**src/rtl/cpu_pkg.sv**
```systemverilog
// rtl/cpu_pkg.sv - shared loader types and constants
package cpu_pkg;

   typedef enum logic [2:0] {
      LST_IDLE   = 3'd0,
      LST_CNT_LO = 3'd1,
      LST_CNT_HI = 3'd2,
      LST_DATA   = 3'd3,
      LST_CHECK  = 3'd4
   } loader_state_e;

   localparam logic [7:0] LOADER_SYNC = 8'hA5;

   localparam logic [1:0] LERR_NONE = 2'd0;
   localparam logic [1:0] LERR_CHK  = 2'd1;
   localparam logic [1:0] LERR_OVF  = 2'd2;
   localparam logic [1:0] LERR_TMO  = 2'd3;

endpackage

```
**src/rtl/loader_wdog.sv**
```systemverilog
// rtl/loader_wdog.sv - inter-byte idle watchdog for the loader
module loader_wdog #(
   parameter int TIMEOUT = 1024
) (
   input  logic clk,
   input  logic rst,
   input  logic clr,
   input  logic en,
   output logic expired
);

   localparam int CW = $clog2(TIMEOUT + 1);
   localparam logic [CW-1:0] LAST = CW'(TIMEOUT - 1);

   logic [CW-1:0] cnt;

   // Fires on the edge that would complete TIMEOUT idle cycles, so the abort lands at t+TIMEOUT.
   assign expired = en && !clr && (cnt == LAST);

   always_ff @(posedge clk or negedge rst) begin
      if (!rst) begin
         cnt <= '0;
      end else if (clr || !en) begin
         cnt <= '0;
      end else if (cnt != LAST) begin
         cnt <= cnt + 1'b1;
      end
   end

endmodule

```
**src/rtl/imem_loader.sv**
```systemverilog
// rtl/imem_loader.sv - framed byte-stream loader writing 32-bit words into imem
module imem_loader
   import cpu_pkg::*;
#(
   parameter int ADDR_W  = 10,
   parameter int TIMEOUT = 1024
) (
   input  logic              clk,
   input  logic              rst,
   input  logic              in_valid,
   input  logic [7:0]        in_data,
   output logic              in_ready,
   output logic              mem_we,
   output logic [ADDR_W-1:0] mem_addr,
   output logic [31:0]       mem_wdata,
   output logic              cpu_hold,
   output logic              load_done,
   output logic              load_err,
   output logic [1:0]        err_code
);

   localparam logic [16:0] CAPACITY = 17'(1) << ADDR_W;

   loader_state_e state;
   logic [7:0]    cnt_lo;
   logic [15:0]   word_cnt;
   logic [15:0]   word_idx;
   logic [1:0]    byte_idx;
   logic [23:0]   word_buf;
   logic [7:0]    chk;

   logic          accept;
   logic          tmo_expired;
   logic [15:0]   frame_n;
   logic          last_word;

   assign accept    = in_valid && in_ready;
   assign frame_n   = {in_data, cnt_lo};
   assign last_word = (word_idx == word_cnt - 16'd1);

   loader_wdog #(
      .TIMEOUT (TIMEOUT)
   ) u_wdog (
      .clk     (clk),
      .rst     (rst),
      .clr     (accept),
      .en      (state != LST_IDLE),
      .expired (tmo_expired)
   );

   always_ff @(posedge clk or negedge rst) begin
      if (!rst) begin
         state     <= LST_IDLE;
         in_ready  <= 1'b0;
         mem_we    <= 1'b0;
         mem_addr  <= '0;
         mem_wdata <= '0;
         cpu_hold  <= 1'b0;
         load_done <= 1'b0;
         load_err  <= 1'b0;
         err_code  <= LERR_NONE;
         cnt_lo    <= '0;
         word_cnt  <= '0;
         word_idx  <= '0;
         byte_idx  <= '0;
         word_buf  <= '0;
         chk       <= '0;
      end else begin
         in_ready  <= 1'b1;
         mem_we    <= 1'b0;
         load_done <= 1'b0;
         load_err  <= 1'b0;

         // Aborts leave cpu_hold set: only a verified frame may release the CPU.
         if (tmo_expired) begin
            load_err <= 1'b1;
            err_code <= LERR_TMO;
            state    <= LST_IDLE;
         end else if (accept) begin
            case (state)
               LST_IDLE: begin
                  if (in_data == LOADER_SYNC) begin
                     state    <= LST_CNT_LO;
                     byte_idx <= '0;
                     word_idx <= '0;
                     chk      <= '0;
                     cpu_hold <= 1'b1;
                  end
               end
               LST_CNT_LO: begin
                  cnt_lo <= in_data;
                  state  <= LST_CNT_HI;
               end
               LST_CNT_HI: begin
                  if ({1'b0, frame_n} > CAPACITY) begin
                     load_err <= 1'b1;
                     err_code <= LERR_OVF;
                     state    <= LST_IDLE;
                  end else if (frame_n == 16'd0) begin
                     state <= LST_CHECK;
                  end else begin
                     word_cnt <= frame_n;
                     state    <= LST_DATA;
                  end
               end
               LST_DATA: begin
                  chk      <= chk ^ in_data;
                  byte_idx <= byte_idx + 2'd1;
                  case (byte_idx)
                     2'd0: word_buf[7:0]   <= in_data;
                     2'd1: word_buf[15:8]  <= in_data;
                     2'd2: word_buf[23:16] <= in_data;
                     default: begin
                        mem_we    <= 1'b1;
                        mem_addr  <= word_idx[ADDR_W-1:0];
                        mem_wdata <= {in_data, word_buf};
                        word_idx  <= word_idx + 16'd1;
                        if (last_word) state <= LST_CHECK;
                     end
                  endcase
               end
               LST_CHECK: begin
                  state <= LST_IDLE;
                  if (in_data == chk) begin
                     load_done <= 1'b1;
                     cpu_hold  <= 1'b0;
                     err_code  <= LERR_NONE;
                  end else begin
                     load_err <= 1'b1;
                     err_code <= LERR_CHK;
                  end
               end
               default: state <= LST_IDLE;
            endcase
         end
      end
   end

endmodule

```
**config.mk**
```make
export PLATFORM = asap7
export DESIGN_NAME = imem_loader
export DESIGN_NICKNAME = d
export VERILOG_FILES = /design/src/rtl/cpu_pkg.sv /design/src/rtl/loader_wdog.sv /design/src/rtl/imem_loader.sv
export SDC_FILE = /design/constraint.sdc
export NUM_CORES = 1
export LEC_CHECK = 0
export ABC_AREA = 0
export BUFFER_PORTS_ARGS = -buffer_cell BUFx2_ASAP7_75t_R
export CAP_MARGIN = 0
export CORE_AREA = 1 1 18.6 13.6
export CORNER = WC
export CTS_CLUSTER_SIZE = 24
export DETAILED_ROUTE_END_ITERATION = 16
export DIE_AREA = 0 0 19.6 14.6
export PLACE_DENSITY = 0.68
export SYNTH_ARGS = -nofsm -noshare
export SYNTH_HDL_FRONTEND = slang
export SYNTH_HIERARCHICAL = 1
export SYNTH_MINIMUM_KEEP_SIZE = 0
export SYNTH_SLANG_ARGS = --single-unit
```
**constraint.sdc**
```tcl
# times in ps, capacitances in fF
create_clock -name clk -period 890 [get_ports clk]
set_input_delay 89 -clock clk [delete_from_list [all_inputs] [get_ports clk]]
set_output_delay 89 -clock clk [all_outputs]
set_load 1 [all_outputs]
```
---- Yosys cells after proc, flatten, opt, wreduce, memory -nomap -nowiden ----
Index checks and enable logic that the tools add are counted.
word-level totals
  input port bits ......................... 11
  output and inout bits ................... 49
  flip-flop bits (word level) ............. 137
  word-level logic and storage cells ...... 111
operators by class
  $add $sub $neg .......................... 4
  eq/ne operators ......................... 18
  mux-type cells .......................... 38
  reductions and logical operators ........ 27
  bitwise gates (word level) .............. 5
  order comparisons ....................... 1
operators by type and width
  operator                                              number
  2-to-1 mux 16 bit                                     2
  case mux 16 bit (2 select lines)                      1
  AND reduction 4 bit                                   6
  2-to-1 mux 11 bit                                     2
  2-to-1 mux 3 bit                                      7
  adder 16 x 1 -> 16 bit, second input constant         1
  == test 16 bit                                        1
  > comparator 16 x 11 -> 1 bit, second input constant  1
  logical NOT 16 bit                                    1
  case mux 8 bit (2 select lines)                       1
  subtractor 16 x 1 -> 16 bit, second input constant    1
  2-to-1 mux 1 bit                                      15
  AND reduction 5 bit                                   3
  != test 3 bit, second input constant                  4
  case mux 3 bit (4 select lines)                       1
  adder 11 x 1 -> 11 bit, second input constant         1
  == test 11 x 10 -> 1 bit, second input constant       1
  != test 11 x 10 -> 1 bit, second input constant       1
  == test 8 bit                                         1
  == test 8 bit, second input constant                  1
  2-to-1 mux 2 bit                                      4
  2-to-1 mux 8 bit                                      1
  case mux 2 bit (2 select lines)                       2
  nonzero test 2 bit                                    4
  18 further kinds                                      30

---- Logic depth before layout (Yosys ltp) ----
Gate-level depths: netlist (run 1).
  depth in word-level cells ............... 7
  depth in mapped cells ................... 17
  depth with buffers taken out ............ 13

---- Modules after synthesis ----
Netlist (run 1), hierarchy kept.
by module, submodules not included
  module       instances  cells each  seq. area each (µm²)  area an instance (µm²)
  imem_loader  1          640         47.764                95.980
  loader_wdog  1          52          4.170                 8.369

---- Least setup slack after synthesis (run 1) ----
No wires, ideal clock.
  path kind ............................... register to register
  from .................................... reg state[2]
  to ...................................... reg word_buf[22]
  setup time .............................. 34.2 ps
  period minus slack after synthesis ...... 852.8 ps
  data required time ...................... 855.8 ps
  arrival ................................. 818.6 ps
  path buffers ............................ 5
  setup slack ............................. 37.2 ps
  cell stages (with the launch flop) ...... 17
  cells stage by stage .................... DFFASRHQNx1 > BUFx2 > AND3x1 > INVx1 > NAND2x1 > OR4x1 > BUFx6f > INVx2 > BUFx2 > INVx1 > AND3x1 > NAND2x1 > OR3x1 > BUFx2 > BUFx2 > NAND2x1 > OA21x2
on the way
  longest elaborated chain between the ends .. 5
  elaborated cells on any way between the ends .. 6
  classes of those cells .................. 1 x eq/ne; 1 x bitwise; 4 x reduce/logical
RTL lines
  element                          RTL line            text
  from (decl)                      imem_loader.sv:24   loader_state_e state;
  from (signal assigned)           imem_loader.sv:53   state <= LST_IDLE;
  from (signal assigned)           imem_loader.sv:78   state <= LST_IDLE;
  from (signal assigned)           imem_loader.sv:83   state <= LST_CNT_LO;
  nonzero test 3 bit               imem_loader.sv:47   .en (state != LST_IDLE),
  logical AND 1 bit (2 in series)  loader_wdog.sv:18   assign expired = en && !clr && (cnt == LAST);
  net tmo_expired                  imem_loader.sv:33   logic tmo_expired;
  inverter 1 bit (no line)         --
  AND reduction 4 bit (no line)    --
  to (signal assigned)             imem_loader.sv:112  2'd2: word_buf[23:16] <= in_data;
  to (decl)                        imem_loader.sv:29   logic [23:0] word_buf;
The timed path passes the listed nets, and every way through them passes these cells.
A chain may end at the register's enable or synchronous reset.

---- Final worst setup path (run 1) ----
  from .................................... reg u_wdog.cnt[0]
  to ...................................... reg word_buf[19]
on the way
  longest elaborated chain between the ends .. 4
RTL lines
  element                        RTL line           text
  from (decl)                    loader_wdog.sv:15  logic [CW-1:0] cnt;
  from (signal assigned)         loader_wdog.sv:26  cnt <= cnt + 1'b1;
  == test 11 x 10 -> 1 bit       loader_wdog.sv:18
  logical AND 1 bit              loader_wdog.sv:18
  net tmo_expired                imem_loader.sv:33
  inverter 1 bit (no line)       --
  AND reduction 4 bit (no line)  --
The timed path passes the listed nets, and every way through them passes these cells.

==> key figures, run 1 <==
Outcome
  • Status: completed

Yosys
  • Netlist cell types: 36
  • Ys async rst share: 1.000
  • Register bit total from synthesis: 137
  • Main synth FF type: DFFASRHQNx1
  • YS warnings: 33
  • Mapped Area: 104.3 um^2
  • Post-Synthesis Cells: 692
  • Syn avg cell area: 0.1508 um^2
  • Register area share after synthesis: 0.4977

Power
  • Comb pwr share: 0.312
  • Leakage: 1222 nW
  • Internal: 0.3632 mW
  • Switching pwr: 0.1686 mW
  • Part of the power in registers: 0.430
  • Peak VDD IR: around 1600 uV
  • Total power: 0.5330 mW
  • Switching share of power: 0.3164
  • Power Density: 4437 nW/um^2
  • Clock Power Share: 0.259

Cells and area
  • Share of layout cells above drive strength 1: 0.2995
  • Final Cell Area: 120.1 um^2
  • Most common cell after layout, fill and taps aside: TIEHIx1
  • P&R area growth vs syn: 15.10%
  • ANT cells: 0
  • Final Net Count: 886
  • Most frequent cells in the layout: 138 x TIEHIx1, 137 x DFFASRHQNx1, 78 x INVx1

GRT
  • Largest net degree at the start of global routing: 71
  • Gr usage total: 0.08452
  • First-pass GRT wire length: 3055 um
  • Vias in the first global route: 5870
  • Grt total ovfl: 0

Floorplan
  • DIE AREA: roughly 290 um^2
  • Starting density of the core: 0.4787
  • # IOs: 60
  • Die Y: 14.60 um
  • # rows: 46
  • Area of the core: around 220 um^2
  • Die X: 19.60 um

STA
  • Min cycle time layout: between 800 and 900 ps
  • Total negative slack: 0 ps
  • Fmax: 1.209 GHz
  • RSZ-0062 raised after global routing: false
  • Slew of the pin with the lowest slew margin: approximately 260 ps
  • Final hold vios: 0
  • Slew Limit Fails: 0
  • Period utilization: 0.9293
  • Setup Skew: 9.427 ps
  • Final setup fails: 0
  • Worst Hold Slack: 11.62 ps
  • Relative slew slack: 0.1759

Route
  • Via count: 6682
  • Post-route DRC: 0
  • Routed wire per std cell: ~2.0 um
  • Antenna viol nets, final: 0
  • Drt pass-1 iters: 4
  • Via/cell ratio: 6.818
  • Post-Route WL: between 1500 and 2000 um
  • Iter 0 DRT Violations: 155

Critical path
  • CP Data Arrival Time: 917 ps
  • Slowest cell delay on critical path: approximately 120 ps
  • Critical path's slowest cell: OR3x1
  • Worst EP required: 980 ps
  • Critical Path Source Type: register
  • Cell Chain, Critical Path: OR4x1, OR3x1, OR4x1, INVx2, INVx1, AND3x1, NAND2x1, BUFx2, OR3x1, OA21x2
  • CP Class: reg -> reg
  • Crit end category: register
  • Worst-path fanout max: 16

CTS
  • Resize count post-CTS: 0
  • Longest Clk Path Bufs: 2
  • Worst-Skew Late Latency: 125 ps
  • Root Buffer: BUFx4
  • CTS tree: built
  • CTS clk-pin slew, worst paths: 23 ps
  • Total CTS buffers: 17
  • CTS H-Tree Depth: 4
  • Num Clock Sinks: 137

Place
  • HPWL after DPL: 1347 um
  • GPL Wtd Cong: 0.5765
  • IO Port Bufs: 59
  • Area post-placement: 114.8 um^2

Job
  • Max-Cap Viols: 0

Hold path
  • Hold Path Class: in -> async
-- routing by layer --
layer | vias to the layer above | wire [um] | global-route usage
M1 | 2502 | - | -
M4 | 49 | 189 | 0.02683
M6 | 0 | 0 | 0
M7 | - | 0 | 0
M5 | 0 | 34 | 0.01863
M2 | 3765 | 876 | 0.2317
M3 | 366 | 815 | 0.1413
-- final timing paths --
kind,start,to,slack (ps),cells past startpoint
max reg2reg,u_wdog/cnt[0],word_buf[19],63,10
min,rst,word_cnt[2],12,2
max,u_wdog/cnt[0],word_buf[19],63,10
max in group asynchronous,rst,word_idx[1],657,3
min in group clk,in_data[7],cnt_lo[7],25,2
min reg2reg,chk[0],chk[0],91,1
-- cells in the mapped netlist (2+ instances only) --
cell type	instances	area [um^2]
NAND2x1	66	5.774
AND4x1	16	1.633
OA211x2	6	0.6998
OR3x1	25	2.187
XOR2x2	24	3.849
DFFASRHQNx1	137	51.93
OAI21x1	16	1.866
OR2x2	10	0.8748
AND5x2	2	0.5832
OR5x1	4	0.4666
AO21x1	41	3.587
XNOR2x2	21	3.368
BUFx3	7	0.6124
NAND3x1	3	0.4811
AND2x2	34	2.974
BUFx6f	3	0.4374
INVx2	2	0.1166
AOI21x1	10	1.166
AND2x4	2	0.2916
OAI22x1	8	1.166
INVx1	79	3.455
NOR3x1	2	0.3208
OA21x2	61	6.226
BUFx2	29	2.114
AND5x1	9	1.050
AOI211x1	2	0.3499
NOR2x1	39	3.412
TIEHIx1	2	0.08748
AND3x1	16	1.400
OR4x1	10	1.021
-- worst max-delay path, delay by kind of cell, from the launching register on --
kind	cells	cell delay (ps)
AND/OR/NAND/NOR	6	458
buffers and inverters	3	149
flip-flops	1	116
AO/OA/AOI/OAI	1	66
-- state kept, by name (all words and copies together) (netlist names), 3 cells and up --
| name | flops |
|---|---|
| state | 3 |
| chk | 8 |
| word_cnt | 16 |
| u_wdog/cnt | 11 |
| word_buf | 24 |
| mem_wdata | 32 |
| word_idx | 16 |
| mem_addr | 10 |
| cnt_lo | 8 |
-- power groups by stage --
stage | Combinational (mW) | Clock [mW] | Sequential, mW
3_3_place_gp | 0.165 | 0 | 0.232
4_1_cts | 0.167 | 0.140 | 0.229
2_1_floorplan | 0.132 | 0 | 0.225
6_report | 0.166 | 0.138 | 0.229
3_5_place_dp | 0.166 | 0 | 0.232
5_1_grt | 0.176 | 0.145 | 0.232
-- metrics by stage --
step           worst slack, ps  utilization  std cells
2_1_floorplan            37.20            -        828
3_3_place_gp             84.33       0.5269        947
3_5_place_dp             71.56       0.5269        947
4_1_cts                  66.48       0.5510        980
5_1_grt                  37.21       0.5510        980
6_report                 62.96       0.5510        980
-- cells by family after synthesis --
| logic type | share of synthesized area |
|---|---|
| buffers and inverters | 0.06567 |
| AND/OR/NAND/NOR | 0.2167 |
| flip-flops | 0.4977 |
| other | 0.0008383 |
| AO/OA/AOI/OAI | 0.1482 |
| XOR/XNOR | 0.07084 |
-- layout make-up --
class                   instances  area [um^2]
fillers                      1141        97.86
flip-flops and latches        137        51.93
multi-input cells             432        45.48
tie cells                     138        6.036
repair buffers                 68        5.190
clock buffers                  21        3.922
inverters                      81        3.601
well taps                      92        2.683
clock inverters                11        1.268
-- repair_timing --
item,CTS,global route
setup buffers,0,0
hold buffers,1,0
endpoints found under the hold margin,69,0
Note: power is estimated with default switching activity, not from simulation.
==> inputs of run 2 (changes only) <==
--- a/config.mk
+++ b/config.mk
@@ -14,6 +14,7 @@
 export DETAILED_ROUTE_END_ITERATION = 16
 export DIE_AREA = 0 0 19.6 14.6
 export PLACE_DENSITY = 0.68
+export REMOVE_ABC_BUFFERS = 1
 export SYNTH_ARGS = -nofsm -noshare
 export SYNTH_HDL_FRONTEND = slang
 export SYNTH_HIERARCHICAL = 1
==> key figures, run 2 (synthesis results as in run 1) <==
Outcome
  • Status: completed

Critical path
  • Slowest cell delay on critical path: 131 ps (+6 ps)
  • Worst-path fanout max: 16 (unchanged)
  • CP Data Arrival Time: 938 ps (+20 ps)
  • Reg2Reg Setup Slack: 46 ps (-17 ps)
  • Cell Chain, Critical Path: OR4x1, OR3x1, OR4x1, INVx2, INVx1, AND3x1, NAND2x1, BUFx2, OR3x1, OA21x2
  • Crit end category: register
  • Critical path's slowest cell: OR3x1
  • Critical Path Source Type: register
  • Reg2reg end: word_buf[21]
  • Worst EP required: 983 ps (+3 ps)
  • R2R cell count: 10 (unchanged)
  • Reg2reg start: u_wdog/cnt[0]
  • CP Class: reg -> reg

STA
  • Final WS setup: 45.62 ps (-17.33 ps)
  • RSZ-0062 raised after global routing: false
  • Slew Limit Fails: 0 (unchanged)
  • Relative slew slack: 0.2031 (+0.02715)
  • Period utilization: 0.9487 (+0.01948)
  • Fmax: 1.184 GHz (-2.1%)
  • Setup Skew: 14.02 ps (+4.598 ps)
  • Min cycle time layout: 844.4 ps (+17.33 ps)
  • Slew of the pin with the lowest slew margin: 255.0 ps (-8.689 ps)
  • Final hold vios: 0 (unchanged)
  • Final setup fails: 0 (unchanged)

Cells and area
  • Non-Filler Instances: 981 (+0.10%)
  • Layout fillers: 1141 (unchanged)
  • Top flop regs: mem_wdata x32, word_buf x24
  • Final Cell Area: 120.1 um^2 (about the same)
  • P&R area growth vs syn: 15.05% (about the same)
  • Most frequent cells in the layout: 138 x TIEHIx1, 137 x DFFASRHQNx1, 78 x INVx1
  • Most common cell after layout, fill and taps aside: TIEHIx1
  • Multi-input gate area: 45.48 um^2 (unchanged)
  • Max reg flops: 32 (unchanged)
  • Share of layout cells above drive strength 1: 0.3003 (+0.0007879)
  • Reg area: 51.93 um^2 (unchanged)
  • ANT cells: 0 (unchanged)
  • Largest Register: mem_wdata
  • Final Net Count: 887 (+0.11%)
  • Fin util: 0.5508 (about the same)

Floorplan
  • Starting density of the core: 0.4787 (unchanged)
  • Die Y: 14.60 um (unchanged)
  • Die X: 19.60 um (unchanged)
  • Area of the core: 218.0 um^2 (unchanged)
  • DIE AREA: 286.2 um^2 (unchanged)
  • # IOs: 60 (unchanged)
  • # rows: 46 (unchanged)

Route
  • M2 Wirelength: 857 um (-2.2%)
  • Post-route DRC: 0 (unchanged)
  • Via/cell ratio: 6.909 (+1.3%)
  • Iter 0 DRT Violations: 158 (+1.9%)
  • Routed wire per std cell: 1.986 um (+1.6%)
  • Drt pass-1 iters: 4 (unchanged)
  • Via count: 6778 (+1.4%)
  • Post-Route WL: 1948 um (+1.7%)
  • Antenna viol nets, final: 0 (unchanged)
  • M4 WL: 228 um (+21%)
  • M3 WL: 823 um (+0.98%)
  • Top Metal Used: M5

CTS
  • CTS clk-pin slew, worst paths: 24 ps (+2 ps)
  • Root Buffer: BUFx4
  • Resize count post-CTS: 0 (unchanged)
  • CTS H-Tree Depth: 4 (unchanged)
  • Num Clock Sinks: 137 (unchanged)
  • Worst-Skew Late Latency: 128 ps (+3 ps)
  • Total CTS buffers: 17 (unchanged)
  • CTS tree: built
  • Longest Clk Path Bufs: 2 (unchanged)
  • Post-CTS setup buffer count: 0 (unchanged)

GRT
  • Gr usage total: 0.08526 (+0.0007361)
  • Vias in the first global route: 5786 (-1.4%)
  • First-pass GRT wire length: 3081 um (+0.85%)
  • Grt total ovfl: 0 (unchanged)
  • Largest net degree at the start of global routing: 70 (-1.4%)

Place
  • Area post-placement: 114.8 um^2 (about the same)
  • GPL Wtd Cong: 0.5602 (-2.8%)
  • Inst Count DP: 948 (+0.11%)
  • IO Port Bufs: 59 (unchanged)
  • Place WS: 56.62 ps (-14.94 ps)
  • HPWL after DPL: 1378 um (+2.3%)

Power
  • Power Density: 4427 nW/um^2 (-0.24%)
  • Peak VDD IR: 1261 uV (-19%)
  • Leakage: 1218 nW (-0.27%)

Job
  • Max-Cap Viols: 0 (unchanged)

Hold path
  • Hold Path Class: in -> async
run 2: changes by cell type in the layout (fill, tap and decap cells not counted), sizes merged:
cell and delta:
INV +1
run 2: power by group:
group / switching (mW) / internal, mW
registers: 0.0343 / 0.194
clock network: 0.0609 / 0.0754
logic: 0.0730 / 0.0927
total: 0.168 / 0.362
run 2: worst max-delay path: cells and delay by family (launching register included):
family,cells,cell delay (ps)
AOI/OAI and AO/OA,1,68
and+or+nand+nor,6,469
DFF,1,113
buffers and inverters,3,152
run 2: worst max path at each step:
| stage | cells past startpoint | to | startpoint |
|---|---|---|---|
| after floorplan | 11 | word_idx[1] | state[2] |
| after global placement | 10 | word_buf[21] | u_wdog/cnt[0] |
| after detailed placement | 10 | word_buf[21] | u_wdog/cnt[0] |
| after CTS | 10 | word_buf[17] | u_wdog/cnt[0] |
| after global routing | 10 | word_buf[21] | u_wdog/cnt[0] |
| final | 10 | word_buf[21] | u_wdog/cnt[0] |
run 2: metal layers:
layer | vias to the layer above | global-route usage
M1 | 2505 | -
M2 | 3800 | 0.2302
M3 | 425 | 0.1431
M4 | 48 | 0.03159
M5 | 0 | 0.01762
M6 | 0 | 0
M7 | - | 0
run 2: layout make-up:
type                            count  area share
Sequential cell                   137      0.4326
Multi-Input combinational cell    432      0.3788
Tie cell                          138     0.05028
Timing Repair Buffer               69     0.04311
Clock buffer                       20     0.03182
Inverter                           81     0.03000
Tap cell                           92     0.02235
Clock inverter                     12     0.01105
run 2: repair_timing:
item                                   CTS  global route
endpoints found under the hold margin    2             0
setup endpoints to repair                0             0
hold buffers                             1             0
run 2: metrics by stage:
step	TNS, ps	hold WS [ps]	total power [mW]
2_1_floorplan	-15267	60.75	0.3531
3_3_place_gp	0	90.89	0.3970
3_5_place_dp	0	91.00	0.3981
4_1_cts	0	21.49	0.5346
5_1_grt	0	8.415	0.5515
6_report	0	7.531	0.5314
==> inputs of run 3 (changes only) <==
--- a/config.mk
+++ b/config.mk
@@ -8,12 +8,12 @@
 export ABC_AREA = 0
 export BUFFER_PORTS_ARGS = -buffer_cell BUFx2_ASAP7_75t_R
 export CAP_MARGIN = 0
-export CORE_AREA = 1 1 18.6 13.6
+export CORE_AREA = 1 1 18.4 13.4
 export CORNER = WC
 export CTS_CLUSTER_SIZE = 24
 export DETAILED_ROUTE_END_ITERATION = 16
-export DIE_AREA = 0 0 19.6 14.6
-export PLACE_DENSITY = 0.68
+export DIE_AREA = 0 0 19.4 14.4
+export PLACE_DENSITY = 0.7
 export REMOVE_ABC_BUFFERS = 1
 export SYNTH_ARGS = -nofsm -noshare
 export SYNTH_HDL_FRONTEND = slang
==> key figures, run 3 (synthesis results as in run 1) <==
Hold path
  • Hold Path Class: in -> async

Cells and area
  • Reg area: 51.93 um^2 (unchanged)
  • Largest Register: mem_wdata
  • Non-Filler Instances: 979 (-0.20%)
  • Top flop regs: mem_wdata x32, word_buf x24
  • ANT cells: 0 (unchanged)
  • Most common cell after layout, fill and taps aside: TIEHIx1
  • Share of layout cells above drive strength 1: 0.3003 (unchanged)
  • Final Net Count: 887 (unchanged)
  • Max reg flops: 32 (unchanged)
  • Most frequent cells in the layout: 138 x TIEHIx1, 137 x DFFASRHQNx1, 78 x INVx1
  • Layout fillers: 1077 (-5.6%)
  • Multi-input gate area: 45.48 um^2 (unchanged)
  • P&R area growth vs syn: 15.36%

STA
  • Slew Limit Fails: 0 (unchanged)
  • Slew of the pin with the lowest slew margin: 259.7 ps (+4.669 ps)
  • Setup Skew: 9.229 ps (-4.795 ps)
  • Min cycle time layout: 844.9 ps (+0.5259 ps)
  • Fmax: 1.184 GHz (about the same)
  • Final setup fails: 0 (unchanged)
  • Final hold vios: 0 (unchanged)
  • RSZ-0062 raised after global routing: false
  • Period utilization: 0.9493 (about the same)
  • Relative slew slack: 0.1885 (-0.01459)

CTS
  • Root Buffer: BUFx4
  • Longest Clk Path Bufs: 2 (unchanged)
  • Resize count post-CTS: 0 (unchanged)
  • CTS clk-pin slew, worst paths: 25 ps (about the same)
  • CTS Hold Bufs: 1 (unchanged)
  • CTS H-Tree Depth: 4 (unchanged)
  • CTS tree: built
  • Post-CTS setup buffer count: 0 (unchanged)
  • Worst-Skew Late Latency: 126 ps (-2 ps)
  • Total CTS buffers: 17 (unchanged)
  • Num Clock Sinks: 137 (unchanged)

Floorplan
  • Die Y: 14.40 um (-1.4%)
  • # rows: 45 (-2.2%)
  • Starting density of the core: 0.4955 (+0.01674)
  • Die X: 19.40 um (-1.0%)
  • Area of the core: 210.6 um^2 (-3.4%)
  • # IOs: 60 (unchanged)
  • DIE AREA: 279.4 um^2 (-2.4%)

Power
  • Switching pwr: 0.1725 mW (+2.5%)
  • Switching share of power: 0.3236 (+0.007039)
  • Leakage: 1214 nW (-0.32%)
  • Comb pwr share: 0.315 (+0.002)
  • Power Density: 4429 nW/um^2 (about the same)
  • Part of the power in registers: 0.428 (-0.002)
  • Clock Power Share: 0.257 (about the same)
  • Total power: 0.5331 mW (+0.31%)
  • Internal: 0.3594 mW (-0.72%)
  • Peak VDD IR: 1456 uV (+15%)

Critical path
  • Delay-heaviest family, CP: simple AND/OR/NAND/NOR gates
  • WP buf/inv: 4 (+1)
  • Worst EP required: 981 ps (-2 ps)
  • Worst-path fanout max: 31 (+15)
  • Slowest cell delay on critical path: 115 ps (-16 ps)
  • Critical path's slowest cell: DFFASRHQNx1
  • CP Class: reg -> reg
  • Critical Path Source Type: register
  • Crit end category: register
  • CP Data Arrival Time: 936 ps (about the same)
  • Cell Chain, Critical Path: OR4x1, OR3x1, OR4x1, INVx2, INVx1, NAND2x1, OR3x1, INVx3, BUFx2, NAND2x1, OA21x2

GRT
  • First-pass GRT wire length: 3044 um (-1.2%)
  • Gr usage total: 0.08456 (-0.0007045)
  • Grt total ovfl: 0 (unchanged)
  • Vias in the first global route: 5999 (+3.7%)
  • Largest net degree at the start of global routing: 82 (+17%)

Route
  • Iter 0 DRT Violations: 196 (+24%)
  • Post-Route WL: 1902 um (-2.4%)
  • Via count: 6792 (+0.21%)
  • Routed wire per std cell: 1.943 um (-2.2%)
  • Drt pass-1 iters: 4 (unchanged)
  • Post-route DRC: 0 (unchanged)
  • Antenna viol nets, final: 0 (unchanged)
  • Via/cell ratio: 6.938 (+0.41%)

Place
  • IO Port Bufs: 59 (unchanged)
  • GPL Wtd Cong: 0.5640 (+0.68%)
  • HPWL after DPL: 1342 um (-2.6%)
  • Inst Count DP: 946 (-0.21%)

Job
  • Max-Cap Viols: 0 (unchanged)

Outcome
  • Status: completed
==> run 3: power by group through the flow <==
stage	Sequential, mW	Combinational [mW]	Clock [mW]
after floorplan	0.227	0.126	0
after global placement	0.230	0.167	0
after detailed placement	0.231	0.168	0
after CTS	0.228	0.169	0.138
after global routing	0.231	0.177	0.143
final	0.228	0.168	0.137
==> run 3: routing by layer <==
| layer | global-route usage | share of wire | vias up | wire [um] |
|---|---|---|---|---|
| M4 | 0.02567 | 0.090 | 58 | 171 |
| M2 | 0.2169 | 0.43 | 3830 | 816 |
| M5 | 0.02439 | 0.025 | 2 | 48 |
| M3 | 0.1508 | 0.45 | 397 | 865 |
| M1 | - | - | 2505 | - |
| M6 | 0 | 0 | 0 | 0 |
| M7 | 0 | 0 | - | 0 |
==> run 3: worst paths after layout <==
path,startpoint,to,slack [ps],cells after the start
setup / recovery,u_wdog/cnt[0],mem_wdata[1],45,11
hold / removal,rst,word_idx[15],8,2
setup reg to reg,u_wdog/cnt[0],mem_wdata[1],45,11
hold reg to reg,chk[1],chk[1],91,1
max in group asynchronous,rst,word_cnt[0],661,3
min in group clk,in_data[7],word_buf[15],21,2
==> run 3: area by class of cell <==
cell class                      instances  area share
Clock buffer                           18     0.02943
Clock inverter                         14     0.01684
Inverter                               81     0.02992
Multi-Input combinational cell        432      0.3778
Sequential cell                       137      0.4314
Tap cell                               90     0.02180
Tie cell                              138     0.05015
Timing Repair Buffer                   69     0.04264
==> run 3: metrics by stage <==
step	instance area [um^2]	utilization	TNS (ps)	hold slack (ps)	worst slack, ps
floorplan	107.0	-	-15267	60.75	-375.6
global placement	114.7	0.5448	0	91.92	80.86
detailed placement	114.7	0.5448	0	91.33	68.48
CTS	120.4	0.5715	0	11.35	60.01
global route	120.4	0.5715	0	6.771	19.93
finish	120.4	0.5715	0	7.794	45.10
